### config.mk
export PLATFORM = asap7
export DESIGN_NAME = board_keeper
export DESIGN_NICKNAME = d
export VERILOG_FILES = /design/src/rtl/game_pkg.sv /design/src/rtl/move_check.sv /design/src/rtl/board_keeper.sv
export SDC_FILE = /design/constraint.sdc
export NUM_CORES = 1
export LEC_CHECK = 0
export BUFFER_PORTS_ARGS = -buffer_cell BUFx2_ASAP7_75t_R
export CORE_UTILIZATION = 25
export CORNER = BC
export DETAILED_ROUTE_END_ITERATION = 10
export HOLD_SLACK_MARGIN = 15.0
export PLACE_DENSITY = 0.49
export SYNTH_ARGS = -nofsm -noshare
export SYNTH_HDL_FRONTEND = slang
export SYNTH_SLANG_ARGS = --single-unit
### constraint.sdc
# times in ps, capacitances in fF
create_clock -name clk_in -period 150 [get_ports clk_in]
set_clock_uncertainty 5 [all_clocks]
set_input_delay 0 -clock clk_in [delete_from_list [all_inputs] [get_ports clk_in]]
set_output_delay 0 -clock clk_in [all_outputs]
set_load 1 [all_outputs]
### src/rtl/game_pkg.sv
// Stone/state types and preset board generator for the board keeper.
// GAME_MOVE_APPLY_EN adds the move-check and move-write states.
package game_pkg;

  typedef enum logic [1:0] {
    EMPTY = 2'b00,
    BLACK = 2'b01,
    WHITE = 2'b10
  } stone_t;

`ifdef GAME_MOVE_APPLY_EN
  typedef enum logic [1:0] {
    SELF,
    RX_WAIT,
    MOVE_CHK,
    MOVE_WR
  } state_t;
`else
  typedef enum logic {
    SELF,
    RX_WAIT
  } state_t;
`endif

  localparam int MAX_N = 19;

  typedef logic [2*MAX_N*MAX_N-1:0] board_max_t;

  // Cell (r,c) occupies bits [2*(r*n+c) +: 2] of a flat board.
  function automatic int cell_lsb(
    input int r,
    input int c,
    input int n
  );
    return 2 * (r * n + c);
  endfunction

  // idx 1 is the corner variant: BLACK on the four corners,
  // WHITE on the centre cell.
  function automatic board_max_t preset_board(
    input int idx,
    input int n
  );
    board_max_t b;
    b = '0;
    case (idx)
      0: begin
        b[cell_lsb(0, 0, n) +: 2]     = WHITE;
        b[cell_lsb(0, 1, n) +: 2]     = BLACK;
        b[cell_lsb(1, 0, n) +: 2]     = BLACK;
        b[cell_lsb(1, 1, n) +: 2]     = BLACK;
        b[cell_lsb(n-2, n-2, n) +: 2] = WHITE;
        b[cell_lsb(n-2, n-1, n) +: 2] = WHITE;
        b[cell_lsb(n-1, n-2, n) +: 2] = WHITE;
        b[cell_lsb(n-1, n-1, n) +: 2] = WHITE;
      end
      1: begin
        b[cell_lsb(0, 0, n) +: 2]       = BLACK;
        b[cell_lsb(0, n-1, n) +: 2]     = BLACK;
        b[cell_lsb(n-1, 0, n) +: 2]     = BLACK;
        b[cell_lsb(n-1, n-1, n) +: 2]   = BLACK;
        b[cell_lsb(n/2, n/2, n) +: 2]   = WHITE;
      end
      default: ;
    endcase
    return b;
  endfunction

endpackage

### src/rtl/move_check.sv
// Combinational legality check for a move: in range and target empty.
// Only instantiated when GAME_MOVE_APPLY_EN is defined.
module move_check
  import game_pkg::*;
#(
  parameter  int N   = 9,
  localparam int RCW = $clog2(N)
) (
  input  logic [2*N*N-1:0] board,
  input  logic [RCW-1:0]   row,
  input  logic [RCW-1:0]   col,
  output logic             legal
);

  always_comb begin
    legal = 1'b0;
    if (int'(row) < N && int'(col) < N) begin
      legal = board[cell_lsb(int'(row), int'(col), N) +: 2] == EMPTY;
    end
  end

endmodule

### src/rtl/board_keeper.sv
// Board keeper: holds a go board from a preset, a remote source or moves.
// Move handling is compiled in only with GAME_MOVE_APPLY_EN defined.
module board_keeper
  import game_pkg::*;
#(
  parameter  int N           = 9,
  parameter  int NUM_PRESETS = 2,
  localparam int RCW         = $clog2(N),
  localparam int PSW         = (NUM_PRESETS > 1) ? $clog2(NUM_PRESETS) : 1
) (
  input  logic               clk_in,
  input  logic               reset,
  input  logic               comm_sel,
  input  logic [PSW-1:0]     preset_sel,
  input  logic               rx_valid,
  output logic               rx_ready,
  input  logic [2*N*N-1:0]   board_in,
  input  logic               move_valid,
  output logic               move_ready,
  input  logic [RCW-1:0]     move_row,
  input  logic [RCW-1:0]     move_col,
  output logic [2*N*N-1:0]   board,
  output logic               turn,
  output logic               board_update,
  output logic               move_err
);

  localparam int BW = 2 * N * N;

  state_t     state_q;
  state_t     state_d;
  logic [BW-1:0] board_q;
  logic [BW-1:0] board_d;
  logic [BW-1:0] preset;
  board_max_t preset_all;
  logic       upd_q;
  logic       upd_d;
  logic       wrote;
  logic       unused_bits;

  always_comb begin
    preset_all = '0;
    if (int'(preset_sel) < NUM_PRESETS) begin
      preset_all = preset_board(int'(preset_sel), N);
    end
  end

  assign preset      = preset_all[BW-1:0];
  assign unused_bits = ^preset_all;

  assign rx_ready     = state_q == RX_WAIT;
  assign board        = board_q;
  assign board_update = upd_q;

`ifdef GAME_MOVE_APPLY_EN
  logic           turn_q;
  logic           turn_d;
  logic           err_q;
  logic           err_d;
  logic           legal;
  logic [RCW-1:0] row_q;
  logic [RCW-1:0] row_d;
  logic [RCW-1:0] col_q;
  logic [RCW-1:0] col_d;

  move_check #(
    .N(N)
  ) u_move_check (
    .board(board_q),
    .row  (row_q),
    .col  (col_q),
    .legal(legal)
  );

  // A remote board offered in the same cycle always beats a move.
  assign move_ready = (state_q == RX_WAIT) && !rx_valid && comm_sel;
  assign turn       = turn_q;
  assign move_err   = err_q;
`else
  logic unused_move;

  assign move_ready  = 1'b0;
  assign turn        = 1'b0;
  assign move_err    = 1'b0;
  assign unused_move = ^{move_valid, move_row, move_col};
`endif

  always_comb begin
    state_d = state_q;
    board_d = board_q;
    wrote   = 1'b0;
`ifdef GAME_MOVE_APPLY_EN
    turn_d  = turn_q;
    err_d   = 1'b0;
    row_d   = row_q;
    col_d   = col_q;
`endif
    unique case (state_q)
      SELF: begin
        board_d = preset;
        if (comm_sel) begin
          state_d = RX_WAIT;
        end
      end
      RX_WAIT: begin
        if (rx_valid) begin
          board_d = board_in;
          wrote   = 1'b1;
        end
        if (!comm_sel) begin
          state_d = SELF;
        end
`ifdef GAME_MOVE_APPLY_EN
        else if (move_valid && move_ready) begin
          row_d   = move_row;
          col_d   = move_col;
          state_d = MOVE_CHK;
        end
`endif
      end
`ifdef GAME_MOVE_APPLY_EN
      MOVE_CHK: begin
        if (legal) begin
          state_d = MOVE_WR;
        end else begin
          err_d   = 1'b1;
          state_d = comm_sel ? RX_WAIT : SELF;
        end
      end
      MOVE_WR: begin
        board_d[cell_lsb(int'(row_q), int'(col_q), N) +: 2] =
          turn_q ? WHITE : BLACK;
        turn_d  = ~turn_q;
        wrote   = 1'b1;
        state_d = comm_sel ? RX_WAIT : SELF;
      end
`endif
      default: state_d = SELF;
    endcase
    // The preset overwrites the board in SELF, so no pulse there.
    upd_d = wrote && (state_d != SELF);
  end

  always_ff @(posedge clk_in or negedge reset) begin
    if (!reset) begin
      state_q <= SELF;
      board_q <= '0;
      upd_q   <= 1'b0;
`ifdef GAME_MOVE_APPLY_EN
      turn_q  <= 1'b0;
      err_q   <= 1'b0;
      row_q   <= '0;
      col_q   <= '0;
`endif
    end else begin
      state_q <= state_d;
      board_q <= board_d;
      upd_q   <= upd_d;
`ifdef GAME_MOVE_APPLY_EN
      turn_q  <= turn_d;
      err_q   <= err_d;
      row_q   <= row_d;
      col_q   <= col_d;
`endif
    end
  end

endmodule

==> results of run 1 <==
## layout make-up
cell class                      count  area [sq um]  share of cell area (%)
Clock inverter                      6         0.510                   0.253
Clock buffer                       25          4.58                    2.27
Tie cell                          167          7.30                    3.61
Inverter                          165          7.33                    3.63
Tap cell                          154          4.49                    2.22
Sequential cell                   164          62.2                    30.8
Timing Repair inverter              1        0.0583                  0.0289
Timing Repair Buffer             1060          81.3                    40.2
Multi-Input combinational cell    340          34.3                    17.0
## worst max-delay path, cell delays in order, from the launching register on
cell and delay (ps):
DFFASRHQNx1 51, INVx4 11, BUFx3 25, BUFx6f 24, OA211x2 23
## power by group through the flow
stage	registers [W]	logic, W	clock network (W)
2_1_floorplan	0.00139	0.000436	0
3_3_place_gp	0.00140	0.000740	0
3_5_place_dp	0.00140	0.000741	0
4_1_cts	0.00138	0.000913	0.00155
5_1_grt	0.00138	0.00126	0.00161
6_report	0.00137	0.00120	0.00151
## stage by stage
step	setup TNS [ps]	setup WS [ps]
after detailed placement	-0.858	-0.514
final	-929	-11.3
after global routing	-1795	-19.9
after floorplan	0	3.97
after CTS	-1047	-14.3
after global placement	0	0.261
## worst max path at each step
| stage | depth (start not counted) | end | slack (ps) |
|---|---|---|---|
| after floorplan | 4 | board[160] | 4 |
| after global placement | 3 | board[14] | 0.3 |
| after detailed placement | 3 | board_update | -0.5 |
| after CTS | 3 | rx_ready | -14 |
| after global routing | 3 | rx_ready | -20 |
| final | 4 | board[93] | -11 |
## registers in the layout (all words and copies together), names as in the netlist
name and count:
rx_ready 1, board 162, board_update 1
## per-layer routing
layer	share of wire, %	global-route usage (%)	vias to the layer above
M7	0	0	-
M2	35	15.5	6119
M3	50	14.3	674
M1	-	-	4504
M5	6.2	3.60	0
M6	0	0	0
M4	9.0	3.57	233
## logic make-up (layout without fill, tap and decap cells)
| family | Yosys count | count (layout) |
|---|---|---|
| AOI/OAI and AO/OA | 175 | 175 |
| buffers and inverters | 220 | 1257 |
| DFF | 164 | 164 |
| other | 2 | 167 |
| and+or+nand+nor | 165 | 165 |
## synth_stat cells
cell type    number
OA21x2           13
BUFx6f           23
TIELOx1           1
BUFx2            27
AO21x1           13
BUFx3             4
INVx3             1
NAND2x1         150
OA211x2         149
TIEHIx1           1
BUFx12f           1
AND3x1            1
DFFASRHQNx1     164
OR2x2             1
INVx4             1
INVx1           163
AND2x2           13
## timing repair
action,4_1_cts,5_1_grt
pin swaps,1,1
hold buffers,279,349
endpoints found under the setup margin,23,204
hold endpoints to repair,328,164
setup buffers,4,64
cloned,1,0
gates resized for setup,10,28
==> metrics.md, run 1 <==
| Metric | Value |
|---|---|
| DIE HEIGHT | `23.0 microns` |
| Total GRT Usage | `7.49%` |
| Final HPWL DP | `2.30 mm` |
| Least-Margin Pin Slew | `94.6 ps` |
| Number of DRC markers in iteration 0 | `153` |
| Reg clk slew, reported paths | `14 ps` |
| Final Cell Area | `202 sq um` |
| Cells after DPL | `1354` |
| # IOs | `343` |
| Main combinational cell family by area after synthesis | `compound AO/OA/AOI/OAI gates` |
| NumNets Final | `2092` |
| Clock Latency Late Sink | `66 ps` |
| Adder and majority gate portion of the synthesized area | `0%` |
| Overall power | `0.00408 W` |
| Sequential share of the synthesized area | `56.6%` |
| Final period utilization | `108%` |
| Largest net degree at the start of global routing | `53` |
| Register bit total from synthesis | `164` |
| Fin cells | `2082` |
| Worst r2r src | `rx_ready` |
| Final hold viol count | `97` |
| Initial Util | `25.3%` |
| CTS max path bufs | `2` |
| CTS H-tree depth | `4` |
| R2r endpoint | `board[93]` |
| Vias | `11500` |
| Residual DRC count | `0` |
| First-pass detailed-route iteration total | `4` |
| Critical Path RT | `196 ps` |
| Yosys top cell area share | `56.6%` |
| IO buf count | `330` |
| Status | `complete, but fails checks` |
| Final min period | `161 ps` |
| WL/cell | `1.74 microns` |
| Net Sw Power | `0.00120 W` |
| Grt ovf | `0` |
| Slew headroom | `70.4%` |
| Simple-gate share of the synthesized area | `13.2%` |
| Crit start category | `flip-flop` |
| CTS tree | `built` |
| Pwr dens | `20200 nW/um^2` |
| Vias/cell | `5.54` |
| CP arrival | `207 ps` |
| Hold_sp | `board_in[2]` |
| RSZ-0062 raised after global routing | `true` |
| Final setup fails | `125` |
| Crit path max fanout | `29` |
| Antenna-violating nets left | `0` |
| Warnings from Yosys | `1` |
| FP Rows | `77` |
| F_max | `6200 MHz` |
| Die width | `23.0 microns` |
| Hold endpoint | `board[2]` |
| Area grow syn2layout | `84.1%` |
| Clk network pwr share | `37.1%` |
| XOR/XNOR Fraction of Synth Area | `0%` |
| Reg-to-reg slack, setup | `-11 ps` |
| GP Congestion | `0.565` |
| Kind of critical path | `reg2reg` |
| Internal Power | `0.00288 W` |
| Placement Cell Area | `144 sq um` |
| Fin. max-slew vios | `0` |
| First-pass GRT wire length | `4.94 mm` |
| Compound-gate portion of the synthesized area | `18.1%` |
| Sinks on the clock net | `164` |
| Num CTS Buffers | `17` |
| Dominant cells by area after synthesis | `DFFASRHQNx1 57%, OA211x2 16%, NAND2x1 12%` |
| Reg2Reg Depth | `4` |
| Hold WS | `-32.6 ps` |
| Setup ws final | `-11.3 ps` |
| Worst Hold Class | `in2reg` |
| CTS root buf | `BUFx4` |
| Most common cell after layout, fill and taps aside | `BUFx2` |
| Switch share | `29.4%` |
| Synth cell types | `17` |
| Routed length on M2 | `1.26 mm` |
| Hold depth | `4` |
| Ant diodes | `0` |
| Most frequent cells in the layout | `930 x BUFx2, 164 x DFFASRHQNx1, 164 x TIEHIx1, 163 x INVx1` |
| Sequential Power Share | `33.6%` |
| Violated checks | `negative hold slack, negative setup slack` |
| Routed WL | `3.62 mm` |
| Mapped Avg Cell Area | `0.151 sq um` |
| Synth Instances | `726` |
| Share of post-route cells with drive strength above 1 | `65.9%` |
| Core Util, Final | `46.5%` |
| DIE AREA | `527 sq um` |
| Crit end category | `flip-flop` |
| Post-synthesis cell area | `110 sq um` |
| Max VDD drop | `8950 uV` |
| Area leader, netlist | `DFFASRHQNx1` |
| Vias in the first global route | `9429` |
| Core area | `434 sq um` |
| Pleak | `104 nW` |
| DR WL M3 | `1.81 mm` |
| # fillers | `2133` |
| Crit. Startpoint | `rx_ready` |
| M4 WL | `325 microns` |
| Logic pwr share | `29.3%` |
| Max-Cap Viols | `0` |
(Power assumes the default switching activity.)
==> run 2, diff against run 1 <==
--- a/config.mk
+++ b/config.mk
@@ -10,7 +10,7 @@
 export CORNER = BC
 export DETAILED_ROUTE_END_ITERATION = 10
 export HOLD_SLACK_MARGIN = 15.0
-export PLACE_DENSITY = 0.49
+export PLACE_DENSITY = 0.48
 export SYNTH_ARGS = -nofsm -noshare
 export SYNTH_HDL_FRONTEND = slang
 export SYNTH_SLANG_ARGS = --single-unit
==> constraint.sdc (replaced) <==
# times in ps, capacitances in fF
create_clock -name clk_in -period 205 [get_ports clk_in]
set_clock_uncertainty 5 [all_clocks]
set_input_delay 0 -clock clk_in [delete_from_list [all_inputs] [get_ports clk_in]]
set_output_delay 0 -clock clk_in [all_outputs]
set_load 1 [all_outputs]
==> run 2 against run 1 <==
  * The run ends with negative hold slack unresolved
  * Power decreased by 28%
  * Core utilization shrank 2.0 points
  * Clock power is 25% lower
  * Routed wire length decreased by 6.3%
  * Combinational power is 32% lower
  * Register-to-register slack better by 36 ps
  * Flip-flop and latch count stayed put
  * Setup slack better by 27 ps
  * Critical path type is now reg2out
==> metrics.md, run 2 (synthesized netlist as in run 1, its figures left out) <==
| Metric | Value |
|---|---|
| Number of DRC markers in iteration 0 | `175` |
| Clk network pwr share | `38.4%` |
| NumNets Final | `2007` |
| First-pass GRT wire length | `4.89 mm` |
| Placement Cell Area | `143 sq um` |
| # IOs | `343` |
| Num CTS Buffers | `17` |
| Largest stage delay, worst path | `51 ps` |
| Total GRT Usage | `7.26%` |
| Status | `complete, but fails checks` |
| WL/cell | `1.70 microns` |
| Net Sw Power | `0.000863 W` |
| Setup ws final | `15.2 ps` |
| Switch share | `29.3%` |
| CP arrival | `185 ps` |
| R2r endpoint | `board[143]` |
| Core area | `434 sq um` |
| CTS max path bufs | `2` |
| Crit path max fanout | `38` |
| GP Congestion | `0.542` |
| CTS tree | `built` |
| Slowest stage cell, crit path | `DFFASRHQNx1` |
| Reg-to-reg slack, setup | `25 ps` |
| Slew headroom | `74.7%` |
| Final HPWL DP | `2.23 mm` |
| Fin. max-slew vios | `0` |
| Crit. Startpoint | `rx_ready` |
| RSZ-0062 raised after global routing | `false` |
| Least-Margin Pin Slew | `80.8 ps` |
| Max VDD drop | `6010 uV` |
| Most frequent cells in the layout | `944 x BUFx2, 164 x DFFASRHQNx1, 164 x TIEHIx1, 163 x INVx1, 150 x NAND2x1` |
| Crit start category | `flip-flop` |
| Area grow syn2layout | `76.0%` |
| CTS H-tree depth | `4` |
| Reg clk slew, reported paths | `13 ps` |
| Largest net degree at the start of global routing | `42` |
| Ant diodes | `0` |
| F_max | `5270 MHz` |
| Violated checks | `negative hold slack` |
| # fillers | `2286` |
| Sequential Power Share | `34.1%` |
| DIE AREA | `527 sq um` |
| CP Buf/Inv Count | `3` |
| Number of flip-flops in the largest register | `162` |
| Antenna-violating nets left | `0` |
| Crit end category | `primary output` |
| Worst Hold Class | `in2reg` |
| Final min period | `190 ps` |
| IO buf count | `330` |
| Vias | `11100` |
| Worst r2r src | `rx_ready` |
| Final period utilization | `92.6%` |
| CTS root buf | `BUFx4` |
| Core Util, Final | `44.5%` |
| Kind of critical path | `reg2out` |
| Pwr dens | `15300 nW/um^2` |
| Residual DRC count | `0` |
| First-pass detailed-route iteration total | `4` |
| Share of post-route cells with drive strength above 1 | `64.3%` |
| Max-Cap Viols | `0` |
| Crit-path leading delay family | `buffers and inverters` |
| Clock Latency Late Sink | `64 ps` |
| Die width | `23.0 microns` |
| Final hold viol count | `133` |
| Vias/cell | `5.57` |
| FP Rows | `77` |
| Critical Path RT | `200 ps` |
| Sinks on the clock net | `164` |
| DIE HEIGHT | `23.0 microns` |
| CP Cell Sequence | `INVx4 -> BUFx6f -> BUFx2` |
| Final setup TNS | `0 ps` |
| Crit path to | `rx_ready` |
| Vias in the first global route | `9207` |
| Pleak | `94.6 nW` |
| Logic pwr share | `27.5%` |
| Final Cell Area | `193 sq um` |
| Levels on crit path | `3` |
| Grt ovf | `0` |
| Hold WS | `-25.5 ps` |
| Final setup fails | `0` |
| Routed WL | `3.39 mm` |
| Most common cell after layout, fill and taps aside | `BUFx2` |
| Internal Power | `0.00209 W` |
| Reg2Reg Depth | `5` |
| Initial Util | `25.3%` |
| Place WS | `43.7 ps` |
## run 2: changes by cell type in the layout (fill, tap and decap cells not counted), sizes merged
cell  delta
BUF     -85
INV      -1
## run 2: worst min path at each step
stage	start	end	slack (ps)	cells past startpoint
2_1_floorplan	reset	board[0]	-22	0
3_3_place_gp	comm_sel	rx_ready	-3	1
3_5_place_dp	comm_sel	rx_ready	-3	1
4_1_cts	board_in[105]	board[105]	-54	2
5_1_grt	board_in[50]	board[50]	-31	4
6_report	board_in[50]	board[50]	-26	4
## run 2: routing by layer
metal,global-route usage [%],routed length [microns],up-vias
M7,0,0,-
M6,0,0,0
M5,3.69,191,0
M4,2.86,282,215
M3,14.1,1700,650
M2,15.2,1210,5913
M1,-,-,4333
## run 2: power by group through the flow
stage               Clock, W  Sequential, W  Combinational (W)
global placement           0        0.00103           0.000530
global route         0.00119        0.00101           0.000856
CTS                  0.00115        0.00101           0.000656
finish               0.00113        0.00101           0.000811
detailed placement         0        0.00102           0.000531
floorplan                  0        0.00102           0.000318
## run 2: what timing repair did
item	in CTS	in global routing
setup buffers	0	1
hold buffers	278	335
setup endpoints to repair	0	1
gates resized for setup	0	0
hold endpoints to repair	328	164
## run 2: layout make-up
cell class,instances,area (sq um),share of cell area (%)
Clock buffer,25,4.74,2.45
Clock inverter,5,0.452,0.234
Inverter,165,7.33,3.80
Multi-Input combinational cell,340,34.3,17.7
Sequential cell,164,62.2,32.2
Tap cell,154,4.49,2.32
Tie cell,167,7.30,3.78
Timing Repair Buffer,975,72.4,37.5
Timing Repair inverter,1,0.0583,0.0302
## run 2: worst min-delay path, stage by stage
cell     delay, ps
BUFx2           10
BUFx2           12
BUFx2           12
OA211x2         21
## run 2: per-stage QoR
| stage | power [W] | instances |
|---|---|---|
| after floorplan | 0.00134 | 891 |
| after global placement | 0.00156 | 1351 |
| after detailed placement | 0.00156 | 1351 |
| after CTS | 0.00282 | 1659 |
| after global routing | 0.00306 | 1996 |
| final | 0.00295 | 1996 |
==> run 3, diff against run 2 <==
--- a/config.mk
+++ b/config.mk
@@ -6,11 +6,12 @@
 export NUM_CORES = 1
 export LEC_CHECK = 0
 export BUFFER_PORTS_ARGS = -buffer_cell BUFx2_ASAP7_75t_R
-export CORE_UTILIZATION = 25
+export CORE_UTILIZATION = 54
 export CORNER = BC
 export DETAILED_ROUTE_END_ITERATION = 10
+export GPL_TIMING_DRIVEN = 0
 export HOLD_SLACK_MARGIN = 15.0
-export PLACE_DENSITY = 0.48
+export PLACE_DENSITY = 0.87
 export SYNTH_ARGS = -nofsm -noshare
 export SYNTH_HDL_FRONTEND = slang
 export SYNTH_SLANG_ARGS = --single-unit
==> run 3 against run 2 <==
  * The run still ends with negative hold slack unresolved
  * Clock power down 4%
  * Core utilization up 53 points
  * Sequential power about the same
  * Critical path depth unchanged
  * Hold slack about the same
  * Sequential share of layout area down 0.15 points
  * Clock-buffer cell count down 5
  * Flip-flop and latch count unchanged
  * Global-route usage up 8.0 points
  * Fmax down 4.7%
  * Routed wire length up 50%
==> metrics.md, run 3 (synthesized netlist as in run 1, its figures left out) <==
| Metric | Value |
|---|---|
| Status | `complete, but fails checks` |
| Violated checks | `negative hold slack` |
| Vias | `13900` |
| Vias/cell | `7.06` |
| # fillers | `265` |
| DIE HEIGHT | `16.3 microns` |
| Critical Path RT | `200 ps` |
| Antenna-violating nets left | `0` |
| Residual DRC count | `0` |
| Max VDD drop | `8810 uV` |
| Number of DRC markers in iteration 0 | `495` |
| Place WS | `35.8 ps` |
| CTS tree | `built` |
| DIE AREA | `264 sq um` |
| CTS max path bufs | `2` |
| Pwr dens | `15400 nW/um^2` |
| Grt ovf | `0` |
| Routed WL | `5.10 mm` |
| Max-Cap Viols | `0` |
| GP Congestion | `0.578` |
| Core Util, Final | `97.4%` |
| WL/cell | `2.60 microns` |
| Least-Margin Pin Slew | `151 ps` |
| Fin cells | `1963` |
| F_max | `5020 MHz` |
| Sinks on the clock net | `164` |
| Initial Util | `55.0%` |
| Clock Latency Late Sink | `63 ps` |
| Crit start category | `flip-flop` |
| Ant diodes | `0` |
| Overall power | `0.00299 W` |
| Area grow syn2layout | `76.9%` |
| Post-cts sizing count | `0` |
| RSZ-0062 raised after global routing | `false` |
| Final HPWL DP | `2.15 mm` |
| Crit end category | `primary output` |
| Final hold viol count | `118` |
| Share of post-route cells with drive strength above 1 | `64.6%` |
| Largest net degree at the start of global routing | `71` |
| Core area | `199 sq um` |
| First-pass detailed-route iteration total | `4` |
| Worst Hold Class | `in2reg` |
| # IOs | `343` |
| Most common cell after layout, fill and taps aside | `BUFx2` |
| CTS H-tree depth | `4` |
| Hold WS | `-25.5 ps` |
| Setup ws final | `5.84 ps` |
| Reg clk slew, reported paths | `16 ps` |
| First-pass GRT wire length | `5.11 mm` |
| Final setup fails | `0` |
| Final min period | `199 ps` |
| Num CTS Buffers | `17` |
| NumNets Final | `2022` |
| Slew headroom | `52.8%` |
| FP Rows | `52` |
| CP arrival | `194 ps` |
| Most frequent cells in the layout | `961 x BUFx2, 164 x DFFASRHQNx1, 164 x TIEHIx1, 163 x INVx1, 150 x NAND2x1` |
| CTS root buf | `BUFx4` |
| IO buf count | `330` |
| Total GRT Usage | `15.2%` |
| Die width | `16.3 microns` |
| Cells after DPL | `1327` |
| Vias in the first global route | `10100` |
| Fin. max-slew vios | `0` |
| Crit path max fanout | `10` |
| Kind of critical path | `reg2out` |
| Number of flip-flops in the largest register | `162` |
| Final period utilization | `97.2%` |
| Pleak | `96.1 nW` |
[run 3: cell types whose count changed in the layout (fill, tap and decap cells not counted), moves of 2 or more]
cell,change
BUFx12,-3
BUFx6f,+9
BUFx2,+17
CKINVDCx5p33,+2
BUFx16f,+2
BUFx3,-15
INVx4,+3
INVx5,+2
[run 3: metrics by stage]
step           setup TNS, ps  instance area [sq um]
2_1_floorplan              0                    117
3_3_place_gp            -353                    144
4_1_cts                    0                    170
5_1_grt                    0                    194
3_5_place_dp               0                    145
6_report                   0                    194
[run 3: worst paths after layout]
kind,from,end,slack (ps),cells after the start
setup / recovery,rx_ready,rx_ready,6,3
hold reg to reg,board[97],board[97],56,2
max in group asynchronous,reset,board[113],48,8
hold / removal,board_in[61],board[61],-25,4
setup reg to reg,rx_ready,board[81],9,5
min in group asynchronous,reset,board[37],18,6
[run 3: power by group]
group	total, W	switching, W	internal [W]	leakage, nW
Sequential	0.00102	0.0000742	0.000947	18.1
Clock	0.00108	0.000534	0.000550	4.44
Combinational	0.000884	0.000387	0.000497	73.6
[run 3: critical path: stages (launching register included)]
cell and delay [ps]:
DFFASRHQNx1 63, INVx4 19, BUFx2 27, BUFx2 19
[run 3: routing by layer]
metal	up-vias	track usage (%)	routed length [microns]
M7	-	0	7
M6	6	0.504	1
M5	10	7.94	498
M4	460	4.55	865
M3	2132	32.3	2590
M2	6877	29.7	1140
M1	4365	-	-
[run 3: timing repair]
action / 4_1_cts / 5_1_grt
hold buffers: 274 / 330
setup buffers: 0 / 0
endpoints found under the hold margin: 263 / 164
[run 3: area by class of cell]
type                            count  area (sq um)  share of cell area [%]
Timing Repair Buffer              936          68.8                    35.4
Sequential cell                   164          62.2                    32.0
Multi-Input combinational cell    340          34.3                    17.7
Tie cell                          167          7.30                    3.76
Inverter                          165          7.29                    3.76
Buffer                             55          5.93                    3.06
Clock buffer                       20          3.79                    1.95
Tap cell                          104          3.03                    1.56
Clock inverter                     12          1.56                   0.804
